## config.mk

```make
export PLATFORM = ihp-sg13g2
export DESIGN_NAME = bin_to_bcd_seq
export DESIGN_NICKNAME = d
export VERILOG_FILES = /design/src/rtl/bin_to_bcd_seq.sv
export SDC_FILE = /design/constraint.sdc
export NUM_CORES = 1
export LEC_CHECK = 0
export BUFFER_PORTS_ARGS = -buffer_cell sg13g2_buf_2
export CAP_MARGIN = 10
export CORE_MARGIN = 35
export CORE_UTILIZATION = 57
export CTS_CLUSTER_DIAMETER = 60
export DETAILED_ROUTE_END_ITERATION = 10
export PLACE_DENSITY = 0.81
export SETUP_SLACK_MARGIN = 0.02
export SYNTH_ARGS = -nofsm -noshare
export SYNTH_HDL_FRONTEND = slang
export SYNTH_SLANG_ARGS = --single-unit
```

## constraint.sdc

```tcl
create_clock -name clk -period 1.33 [get_ports clk]
set_clock_uncertainty 0.15 [all_clocks]
set_input_delay 0.133 -clock clk [delete_from_list [all_inputs] [get_ports clk]]
set_output_delay 0.133 -clock clk [all_outputs]
set_load 0.01 [all_outputs]
```

## src/rtl/bin_to_bcd_seq.sv

```systemverilog
// Sequential binary-to-BCD converter: shift-and-add-3, one input bit per clock,
// with valid/ready handshakes on both sides.
module bin_to_bcd_seq #(
    parameter int BIN_W  = 8,
    parameter int DIGITS = 3
) (
    input  logic                  clk,
    input  logic                  rst_n,
    input  logic                  in_valid,
    output logic                  in_ready,
    input  logic [BIN_W-1:0]      bin_in,
    output logic                  out_valid,
    input  logic                  out_ready,
    output logic [4*DIGITS-1:0]   bcd_out,
    output logic                  ovf
);

    localparam int CNT_W = $clog2(BIN_W + 1);
    localparam int BCD_W = 4 * DIGITS;

    typedef enum logic [1:0] {IDLE, SHIFT, DONE} state_t;

    state_t             state_q, state_d;
    logic [BIN_W-1:0]   bin_q, bin_d;
    logic [BCD_W-1:0]   dig_q, dig_d;
    logic               flag_q, flag_d;
    logic [CNT_W-1:0]   cnt_q, cnt_d;
    logic [BCD_W-1:0]   bcd_q, bcd_d;
    logic               ovf_q, ovf_d;

    logic [BCD_W-1:0]   dig_adj;
    logic [BCD_W-1:0]   dig_sh;
    logic               carry_out;

    // Digit correction is per-nibble; no carry crosses digit boundaries.
    always_comb begin
        dig_adj = dig_q;
        for (int k = 0; k < DIGITS; k++) begin
            if (dig_q[4*k +: 4] >= 4'd5) begin
                dig_adj[4*k +: 4] = dig_q[4*k +: 4] + 4'd3;
            end
        end
        dig_sh    = {dig_adj[BCD_W-2:0], bin_q[BIN_W-1]};
        carry_out = dig_adj[BCD_W-1];
    end

    always_comb begin
        state_d = state_q;
        bin_d   = bin_q;
        dig_d   = dig_q;
        flag_d  = flag_q;
        cnt_d   = cnt_q;
        bcd_d   = bcd_q;
        ovf_d   = ovf_q;
        case (state_q)
            IDLE: begin
                if (in_valid) begin
                    bin_d   = bin_in;
                    dig_d   = '0;
                    flag_d  = 1'b0;
                    cnt_d   = '0;
                    state_d = SHIFT;
                end
            end
            SHIFT: begin
                dig_d  = dig_sh;
                bin_d  = bin_q << 1;
                flag_d = flag_q | carry_out;
                cnt_d  = cnt_q + 1'b1;
                // Last shift publishes straight from the shifted value.
                if (cnt_q == CNT_W'(BIN_W - 1)) begin
                    bcd_d   = dig_sh;
                    ovf_d   = flag_q | carry_out;
                    state_d = DONE;
                end
            end
            DONE: begin
                if (out_ready) begin
                    state_d = IDLE;
                end
            end
            default: state_d = IDLE;
        endcase
    end

    always_ff @(posedge clk or negedge rst_n) begin
        if (!rst_n) begin
            state_q <= IDLE;
            bin_q   <= '0;
            dig_q   <= '0;
            flag_q  <= 1'b0;
            cnt_q   <= '0;
            bcd_q   <= '0;
            ovf_q   <= 1'b0;
        end else begin
            state_q <= state_d;
            bin_q   <= bin_d;
            dig_q   <= dig_d;
            flag_q  <= flag_d;
            cnt_q   <= cnt_d;
            bcd_q   <= bcd_d;
            ovf_q   <= ovf_d;
        end
    end

    assign in_ready  = rst_n && (state_q == IDLE);
    assign out_valid = (state_q == DONE);
    assign bcd_out   = bcd_q;
    assign ovf       = ovf_q;

endmodule

```

* Word level (Yosys, flattened, before mapping)
Index checks and enable logic that the tools add are counted.
Storage, ports and cells: word-level logic and storage cells 42, bits in writable memories 0, memories kept 0, memory bits (read-only) 0, latch bits 0, register bits 40
Operators by class: $add $sub $neg 4, $mul 0, $lt $le $gt $ge 3, eq/ne operators 6, reduce and logical (&&, ||, !) cells 6, bitwise gates (word level) 1, shift operators 0, divide/modulo/power cells 0, muxes and demuxes 15
Operators by type and width (count):
- $pmux 12 s2 | 1
- $mux 4 | 4
- $pmux 8 s2 | 1
- $add 4x2->4 const B | 3
- $ge 4x3->1 const B | 3
- $mux 12 | 1
- $mux 8 | 1
- $pmux 4 s2 | 1
- $mux 2 | 3
- $pmux 2 s3 | 1
- $add 4x1->4 const B | 1
- $eq 4x3->1 const B | 1
- $ne 2x2->1 const B | 2
- $reduce_and 2->1 | 2
- $reduce_and 3->1 | 1
- $eq 2x1->1 const B | 1
- $eq 2x2->1 const B | 1
- $logic_not 2->1 | 1
- $ne 2x1->1 const B | 1
- $pmux 1 s2 | 1
- $reduce_bool 2->1 | 1
- $logic_and 1x1->1 | 1
- $mux 1 | 1
- $or 1x1->1 | 1

* Logic depth before layout (Yosys ltp)
Gate-level depths: netlist of run 1.
depth after elaboration 4, depth in mapped cells 7, gate-level depth less buffers 4

* Worst setup path after synthesis of run 1
Ideal clock, no wire load.
path kind reg2reg, start reg cnt_q[1], end reg bcd_q[4], in the netlist bcd_out[4], arrival time 0.786 ns, buffers on the path 0, stages on the path, launching flop included 4, setup time 0.123 ns, clock period less this slack 1.059 ns, slack 0.271 ns, cell sequence dfrbpq_1 nand3_1 nor3_1 mux2_2
On the way: longest elaborated chain between the ends 2
Ends and longest elaborated chain:
- start, declared | line 27 | logic [CNT_W-1:0] cnt_q, cnt_d;
- start signal, assigned | line 100 | cnt_q <= cnt_d;
- $eq 4x3->1 | line 71 | if (cnt_q == CNT_W'(BIN_W - 1)) begin
- $reduce_and 2->1 (no source line)
- end signal, assigned | line 93 | bcd_q <= '0;
- end signal, assigned | line 101 | bcd_q <= bcd_d;
- end, declared | line 28 | logic [BCD_W-1:0] bcd_q, bcd_d;
No other way between the ends. A chain may end at the register's enable or synchronous reset.

* Worst setup path after layout of run 1
start reg cnt_q[0], end reg bcd_q[0], in the netlist bcd_out[0]
Same word-level chain as after synthesis.

==> run_results.csv, run 1 <==
group,metric,value,unit
run_status,status,"completed",
timing,hold_violations,0,
timing,slew_headroom,91.9,%
worst_setup_path,crit_path_start_kind,"flip-flop",
worst_setup_path,crit_required,1.29,ns
placement,pre_cts_slack,0.134,ns
timing,hold_ws,0.0629,ns
finish,area_growth,15.6,%
placement,place_inst,256,
power,clock_power_share,11.3,%
grt,overflow,0,
drt,via_count,1629,
synthesis,synth-seq-area-share,54.6,%
synthesis,synth.avg_cell_area,16.5,um^2
drt,ant_nets,0,
clock_tree,cts_buffers,9,
worst_setup_path,cp.arrival,1.17,ns
power,power_frac_seq,58.4,%
finish,finish.utilization,69.3,%
min_path,hold_start,"in_valid",
worst_setup_path,r2r-end,"bcd_out[0]",
die,rows,20,
drt,dr.pass1.iters,4,
worst_setup_path,ff2ff_setup_slack,0.12,ns
drt,drt-initial-drc-count,64,
finish,fin_area,4150,um^2
drt,viasPerCell,5.92,
min_path,hp-class,"in -> reg",
min_path,hold_depth,4,
finish,nets,289,
timing,fin_ws,0.121,ns
synthesis,syn_inst,218,
clock_tree,cts_htree_levels,3,
synthesis,yosysUniqueCellTypes,25,
worst_setup_path,worstPathMaxFanout,8,
power,intPower,3.14,mW
clock_tree,ctsRootBufferMaster,"buf_4",
drt,drt_wl_total,6360,um
synthesis,synth_area,3590,um^2
min_path,worstHoldEndpoint,"flag_q",
synthesis,synth.area.top_cells,"dfrbpq_1, o21ai_1, nand2_1, a21oi_1, nor2_1",
worst_setup_path,criticalPathCategory,"reg -> reg",
finish,final_cell_mix,"o21ai_1, dfrbpq_1, buf_2",
timing,finalSetupViolations,0,
timing,worstMarginPinSlew,0.202,ns
drt,drc,0,
clock_tree,cts_max_path_buffers,2,
timing,fanout_violations,0,
timing,finalSetupTns,0,ns
grt,antenna_found_initial,0,
grt,first_global_vias,1598,
clock_tree,clk_pin_slew_worst_paths,0.04,ns
placement,hpwl,4650,um
placement,dpl_cell_area,3850,um^2
finish,nFillCells,297,
clock_tree,clk_latency,0.22,ns
placement,port_buffers,26,
clock_tree,cts.sinks,40,
timing,min_period_over_period,90.9,%
timing,fin_crit,1.21,ns
power,p_leak,139,nW
die,die_area,22300,um^2
finish,layout_commonest_cell,"o21ai_1",
finish,antenna_cells,0,
timing,grt_setup_unrepaired,"false",
grt,grt_pass1_wl,9720,um
finish,fin_cells,275,
clock_tree,tritoncts,"done",
synthesis,yosys_warnings,1,
die,num_io_pins,27,
clock_tree,post_cts_resized,0,
synthesis,syn_nets,230,
die,die_h,149,um
power,switchingPower,1.26,mW
synthesis,yosys.area.top_type,"dfrbpq_1",
grt,grt_max_degree,9,
power,switching_share,28.6,%
finish,drive_gt1_share,16.4,%
worst_setup_path,ff2ff_path_depth,4,
die,start_util,59.9,%
power,power_frac_comb,30.3,%
grt,track_usage,3.90,%
die,die_x,149,um
timing,drv_slew,0,
worst_setup_path,reg2reg_from,"cnt_q[0]",
power,power_density,1060,nW/um^2
finish,regArea,1960,um^2
worst_setup_path,end_kind,"flip-flop",
die,coreArea,5990,um^2
die,taps,0,
flow_run,cap_violations,0,
synthesis,ys_ff_latch,40,
power,vdd_drop_max,9.38,mV
placement,place.gp.congestion,0.490,
finish,multi_input_area,1380,um^2
power,total_power,4.41,mW
drt,wl_per_cell,23.1,um
timing,fmax,827,MHz
synthesis,synth_top_area_share,54.6,%
## routing by layer
metal   wire (um)  GRT usage [%]  part of all wire, %
Metal2       3470           9.99                   55
Metal3       2810           6.03                   44
Metal4         86              0                  1.4
Metal5          0              0                    0
## worst max-delay path, cell delays in order (launching register included)
cell and delay [ns]:
dfrbpq_1 0.23, nand3_1 0.18, or3_1 0.25, buf_2 0.14, mux2_1 0.14
## cells in the mapped netlist (all sizes together)
library cell	count
o21ai	43
dfrbpq	40
nand2	27
a21oi	16
buf	15
inv	14
nor2	13
a22oi	8
nor3	8
and2	7
nor2b	7
mux2	5
nand3	5
nand2b	4
xnor2	2
a21o	1
or2	1
or3	1
xor2	1
## power by group through the flow
| stage | combinational [mW] | sequential, mW | clock, mW |
|---|---|---|---|
| detailed placement | 1.32 | 2.59 | 0 |
| global placement | 1.29 | 2.58 | 0 |
| CTS | 1.34 | 2.57 | 0.507 |
| floorplan | 0.993 | 2.53 | 0 |
| finish | 1.34 | 2.57 | 0.497 |
| global route | 1.50 | 2.61 | 0.546 |
## cell families (layout without fill, tap and decap cells)
logic type	Yosys count	in the layout	share of synthesized area (%)
AND/OR/NAND/NOR	73	73	16.8
AO/OA/AOI/OAI	68	68	17.7
flip-flops	40	40	54.6
buffers and inverters	29	86	7.03
multiplexers	5	5	2.68
XOR/XNOR	3	3	1.21
## final cells by class
class,count,share of cell area (%)
Clock buffer,9,3.15
Inverter,14,1.84
Multi-Input combinational cell,149,33.2
Sequential cell,40,47.2
Timing Repair Buffer,63,14.6
## how the worst max path moves through the flow
stage          startpoint    endpoint  slack (ns)  cells past startpoint
2_1_floorplan    cnt_q[1]  bcd_out[4]        0.27                      3
3_3_place_gp   state_q[0]    dig_q[1]        0.15                      5
3_5_place_dp     cnt_q[0]  bcd_out[0]        0.13                      4
4_1_cts          cnt_q[0]  bcd_out[0]        0.13                      4
5_1_grt        state_q[1]    dig_q[1]        0.04                      6
6_report         cnt_q[0]  bcd_out[0]        0.12                      4
## sequential cells by signal, summed over array words and instances (netlist names)
signal   count
cnt_q        4
flag_q       1
dig_q       12
bcd_out     12
state_q      2
bin_q        8
ovf          1
## timing repair
item                      in CTS  in global routing
hold buffers                   9                  1
hold endpoints to repair       9                  3
setup buffers                  0                  0
Note: power is estimated with default switching activity, not from simulation.
==> run 2, diff against run 1 <==
==> constraint.sdc (replaced) <==
create_clock -name clk -period 1.33 [get_ports clk]
set_clock_uncertainty 0.15 [all_clocks]
set_input_delay 0.1995 -clock clk [delete_from_list [all_inputs] [get_ports clk]]
set_output_delay 0.1995 -clock clk [all_outputs]
set_load 0.01 [all_outputs]
==> run 2 against run 1 <==
Effect of this change:
- routed wire length is 5.7% lower
- highest routed layer unchanged
- flip-flop and latch count stayed put
- global-route usage is 0.18 points lower
==> run_results.csv, run 2 (synthesis results as in run 1) <==
group,metric,value,unit
timing,fmax,834,MHz
clock_tree,post_cts_resized,0,
worst_setup_path,cp.arrival,1.15,ns
power,vdd_drop_max,11.5,mV
worst_setup_path,ff2ff_path_depth,4,
finish,area_growth,10.6,%
grt,antenna_found_initial,0,
timing,min_period_over_period,90.1,%
grt,grt_max_degree,9,
power,p_leak,147,nW
min_path,worstHoldEndpoint,"state_q[1]",
finish,nets,278,
worst_setup_path,crit_chain,"nand3_1 -> or3_1 -> buf_1 -> mux2_1",
clock_tree,clk_pin_slew_worst_paths,0.04,ns
finish,antenna_cells,0,
drt,drt-initial-drc-count,61,
min_path,hp-class,"in -> reg",
placement,hpwl,4750,um
die,coreArea,5990,um^2
die,start_util,59.9,%
timing,finalSetupViolations,0,
drt,drt_wl_total,6000,um
timing,hold_violations,0,
worst_setup_path,cpLargestDelayFamily,"simple AND/OR/NAND/NOR gates",
grt,first_global_vias,1557,
clock_tree,postCtsSetupBuffers,0,
die,taps,0,
worst_setup_path,crit_required,1.29,ns
grt,track_usage,3.72,%
drt,viasPerCell,5.89,
worst_setup_path,reg2reg_from,"cnt_q[0]",
worst_setup_path,cp_slowest_stage_delay,0.23,ns
worst_setup_path,crit_path_start_kind,"flip-flop",
clock_tree,clk_latency,0.22,ns
timing,slew_headroom,91.0,%
timing,fin_crit,1.20,ns
run_status,status,"completed",
clock_tree,hold_buffers,0,
clock_tree,cts_max_path_buffers,2,
power,power_density,1100,nW/um^2
finish,layout_commonest_cell,"o21ai_1",
grt,overflow,0,
timing,finalSetupTns,0,ns
placement,port_buffers,26,
timing,drv_slew,0,
min_path,hold_depth,3,
finish,regArea,1960,um^2
finish,multi_input_area,1380,um^2
worst_setup_path,ff2ff_setup_slack,0.13,ns
die,die_area,22300,um^2
die,num_io_pins,27,
timing,grt_setup_unrepaired,"false",
drt,wl_per_cell,22.7,um
timing,worstMarginPinSlew,0.226,ns
placement,place.gp.congestion,0.491,
clock_tree,cts.sinks,40,
worst_setup_path,cpMaxStageDelayCell,"dfrbpq_1",
finish,nFillCells,301,
clock_tree,cts_htree_levels,3,
worst_setup_path,r2r-end,"bcd_out[0]",
drt,drc,0,
die,die_x,149,um
clock_tree,cts_buffers,9,
finish,drive_gt1_share,15.5,%
drt,dr.pass1.iters,4,
min_path,hold_start,"out_ready",
clock_tree,ctsRootBufferMaster,"buf_4",
die,rows,20,
flow_run,cap_violations,0,
power,total_power,4.37,mW
grt,grt_pass1_wl,9330,um
drt,via_count,1554,
finish,final_cell_mix,"o21ai_1, dfrbpq_1, nand2_1, buf_2, buf_1",
worst_setup_path,worst-path-buf-inv,1,
worst_setup_path,criticalPathCategory,"reg -> reg",
timing,fanout_violations,0,
drt,ant_nets,0,
worst_setup_path,end_kind,"flip-flop",
worst_setup_path,worstPathMaxFanout,7,
clock_tree,tritoncts,"done",
die,die_h,149,um
run 2: cell types whose count changed in the layout (fill, tap and decap cells not counted), sizes merged:
cell | previous run | this run
dlygate4sd3 | 10 | 0
buf | 62 | 61
run 2: per-stage QoR:
stage / std cells / worst slack, ns / hold WS [ns] / utilization [%] / cell area (um^2)
after floorplan: 218 / 0.271 / 0.112 / - / 3590
after global placement: 255 / 0.179 / 0.120 / 64.1 / 3840
after detailed placement: 255 / 0.146 / 0.125 / 64.1 / 3840
after CTS: 264 / 0.138 / 0.0240 / 66.3 / 3970
after global routing: 264 / 0.0373 / 0.0208 / 66.3 / 3970
final: 264 / 0.131 / 0.0331 / 66.3 / 3970
run 2: power by group:
group	switching (mW)	total [mW]	internal, mW
Sequential	0.260	2.57	2.31
Clock	0.252	0.499	0.248
Combinational	0.737	1.31	0.569
Total	1.25	4.37	3.13
run 2: metal layers:
layer / GRT usage, % / vias up / wire length (um)
Metal4: 0 / 0 / 55
Metal3: 6.02 / 20 / 2710
Metal2: 9.20 / 674 / 3230
Metal5: 0 / - / 0
Metal1: - / 860 / -
run 2: how the worst max path moves through the flow:
stage / from / end / slack (ns) / cells after the start
6_report: cnt_q[0] / bcd_out[0] / 0.13 / 4
5_1_grt: cnt_q[1] / bcd_out[7] / 0.04 / 4
4_1_cts: cnt_q[0] / bcd_out[0] / 0.14 / 4
3_5_place_dp: cnt_q[0] / bcd_out[0] / 0.15 / 4
3_3_place_gp: cnt_q[0] / bcd_out[0] / 0.18 / 4
2_1_floorplan: cnt_q[1] / bcd_out[4] / 0.27 / 3
run 2: final cells by class:
type	instances	share of cell area, %
timing repair buffer	52	10.7
inverter	14	1.92
sequential	40	49.4
clock buffer	9	3.29
multi-input combinational	149	34.7
run 2: worst min-delay path: stages:
cell      delay [ns]
buf_2           0.06
nand2b_1        0.06
nand2_1         0.05
==> run 3, diff against run 2 <==
--- a/config.mk
+++ b/config.mk
@@ -5,13 +5,15 @@
 export SDC_FILE = /design/constraint.sdc
 export NUM_CORES = 1
 export LEC_CHECK = 0
-export BUFFER_PORTS_ARGS = -buffer_cell sg13g2_buf_2
 export CAP_MARGIN = 10
 export CORE_MARGIN = 35
-export CORE_UTILIZATION = 57
+export CORE_UTILIZATION = 63
+export CTS_BUF_LIST = sg13g2_buf_2
 export CTS_CLUSTER_DIAMETER = 60
 export DETAILED_ROUTE_END_ITERATION = 10
-export PLACE_DENSITY = 0.81
+export DONT_BUFFER_PORTS = 1
+export PLACE_DENSITY = 0.83
+export RECOVER_POWER = 50
 export SETUP_SLACK_MARGIN = 0.02
 export SYNTH_ARGS = -nofsm -noshare
 export SYNTH_HDL_FRONTEND = slang
==> run 3 against run 2 <==
Effect of this change:
- the flow now finishes with violations (fanout limit)
- via count grew 6.2%
- clock power shrank 24%
- sequential share of layout area rose by 2.0 points
- combinational power shrank 7%
- clock-buffer cell count did not move
- first-iteration DRC count rose by 110%
- global-route usage is 0.48 points higher
- worst hold slack worse by 0.019 ns
- worst setup slack lost 0.042 ns
- cell count down 8.3%
- utilization grew 4.2 points
==> run_results.csv, run 3 (synthesis results as in run 1) <==
group,metric,value,unit
timing,fin_ws,0.0892,ns
finish,final_cell_mix,"o21ai_1, dfrbpq_1, nand2_1",
placement,port_buffers,0,
placement,hpwl,4890,um
placement,pre_cts_slack,0.128,ns
drt,drc,0,
drt,viasPerCell,6.82,
worst_setup_path,crit_chain,"o21ai_1 -> buf_1 -> nand2_1 -> o21ai_1",
timing,drv_slew,0,
clock_tree,tritoncts,"done",
power,power_density,1110,nW/um^2
clock_tree,cts_buffers,9,
worst_setup_path,cp_slowest_stage_delay,0.33,ns
grt,antenna_found_initial,0,
timing,min_period_over_period,93.3,%
finish,drive_gt1_share,7.44,%
clock_tree,clk_latency,0.24,ns
die,die_h,145,um
grt,first_global_vias,1577,
grt,grt_pass1_wl,10200,um
grt,overflow,0,
finish,antenna_cells,0,
worst_setup_path,cpMaxStageDelayCell,"o21ai_1",
power,p_leak,123,nW
clock_tree,postCtsSetupBuffers,0,
clock_tree,cts_max_path_buffers,2,
timing,slew_headroom,78.4,%
die,die_area,21200,um^2
finish,area_growth,6.37,%
worst_setup_path,crit_required,1.29,ns
finish,layout_commonest_cell,"o21ai_1",
drt,drt_wl_total,6660,um
clock_tree,clk_pin_slew_worst_paths,0.06,ns
drt,drt-initial-drc-count,130,
min_path,hp-class,"in -> reg",
timing,finalSetupViolations,0,
drt,via_count,1650,
grt,grt_max_degree,42,
drt,wl_per_cell,27.5,um
run_status,status,"finished, violations left",
timing,grt_setup_unrepaired,"false",
timing,fmax,806,MHz
worst_setup_path,worst-path-buf-inv,1,
flow_run,cap_violations,0,
die,num_io_pins,27,
die,coreArea,5410,um^2
die,rows,19,
placement,place.gp.congestion,0.503,
drt,ant_nets,0,
worst_setup_path,worstPathMaxFanout,8,
die,taps,0,
timing,hold_violations,0,
clock_tree,cts.sinks,40,
die,start_util,66.3,%
worst_setup_path,crit_path_start_kind,"flip-flop",
worst_setup_path,ff2ff_setup_slack,0.09,ns
run_status,violations,"fanout limit",
die,die_x,145,um
worst_setup_path,cp.arrival,1.20,ns
power,vdd_drop_max,10.9,mV
clock_tree,cts_htree_levels,3,
timing,fanout_violations,1,
worst_setup_path,cpLargestDelayFamily,"compound AO/OA/AOI/OAI gates",
timing,finalSetupTns,0,ns
grt,track_usage,4.20,%
timing,fin_crit,1.24,ns
drt,dr.pass1.iters,4,
worst_setup_path,crit_path_frequent_cell,"o21ai_1",
finish,nets,256,
clock_tree,ctsRootBufferMaster,"buf_2",
worst_setup_path,criticalPathCategory,"reg -> reg",
worst_setup_path,end_kind,"flip-flop",
timing,worstMarginPinSlew,0.542,ns
==> run 3: changes by cell type in the layout (fill, tap and decap cells not counted) <==
cell	change
buf_4	-8
nor2_2	+1
buf_1	-8
dlygate4sd3_1	+10
buf_2	-16
nor2_1	-1
==> run 3: per-stage QoR <==
step | util, % | hold slack, ns | instance area (um^2) | std cells | power [mW]
floorplan | - | 0.112 | 3590 | 218 | 3.52
global placement | 65.8 | 0.120 | 3560 | 222 | 3.72
detailed placement | 65.8 | 0.126 | 3560 | 222 | 3.83
CTS | 70.0 | -0.0861 | 3790 | 240 | 4.21
global route | 70.5 | 0.0105 | 3820 | 242 | 4.47
finish | 70.5 | 0.0144 | 3820 | 242 | 4.22
==> run 3: worst reg2reg max path: stages, from the launching register on <==
cell      delay (ns)
dfrbpq_1        0.25
o21ai_1         0.33
buf_1           0.25
nand2_1         0.09
o21ai_1         0.04
==> run 3: worst paths after layout <==
| path | start | to | cells past startpoint |
|---|---|---|---|
| min in group asynchronous | rst_n | bin_q[2] | 2 |
| max in group asynchronous | rst_n | dig_q[3] | 2 |
| setup / recovery | state_q[0] | bin_q[4] | 4 |
| hold / removal | in_valid | flag_q | 3 |
| setup reg to reg | state_q[0] | bin_q[4] | 4 |
| hold reg to reg | bin_q[3] | bin_q[3] | 2 |
==> run 3: layout make-up <==
type                       instances  area (um^2)
clock buffer                       9         81.6
fill                             240         1590
inverter                          14         76.2
multi-input combinational        149         1380
sequential                        40         1960
timing repair buffer              30          319
==> run 3: what timing repair did <==
item                                    in CTS  in global routing
gates resized for setup                      0                  1
endpoints found under the setup margin       0                  1
hold buffers                                 9                  2
endpoints found under the hold margin       49                 40
==> run 3: power by group <==
part	internal (mW)	switching, mW	total, mW
logic	0.502	0.715	1.22
registers	2.30	0.327	2.63
clock network	0.133	0.245	0.379
==> run 3: metal layers <==
layer / routed length (um) / global-route usage (%) / vias up
Metal3: 2750 / 6.02 / 66
Metal4: 403 / 0 / 0
Metal1: - / - / 814
Metal5: 0 / 0 / -
Metal2: 3510 / 11.3 / 770
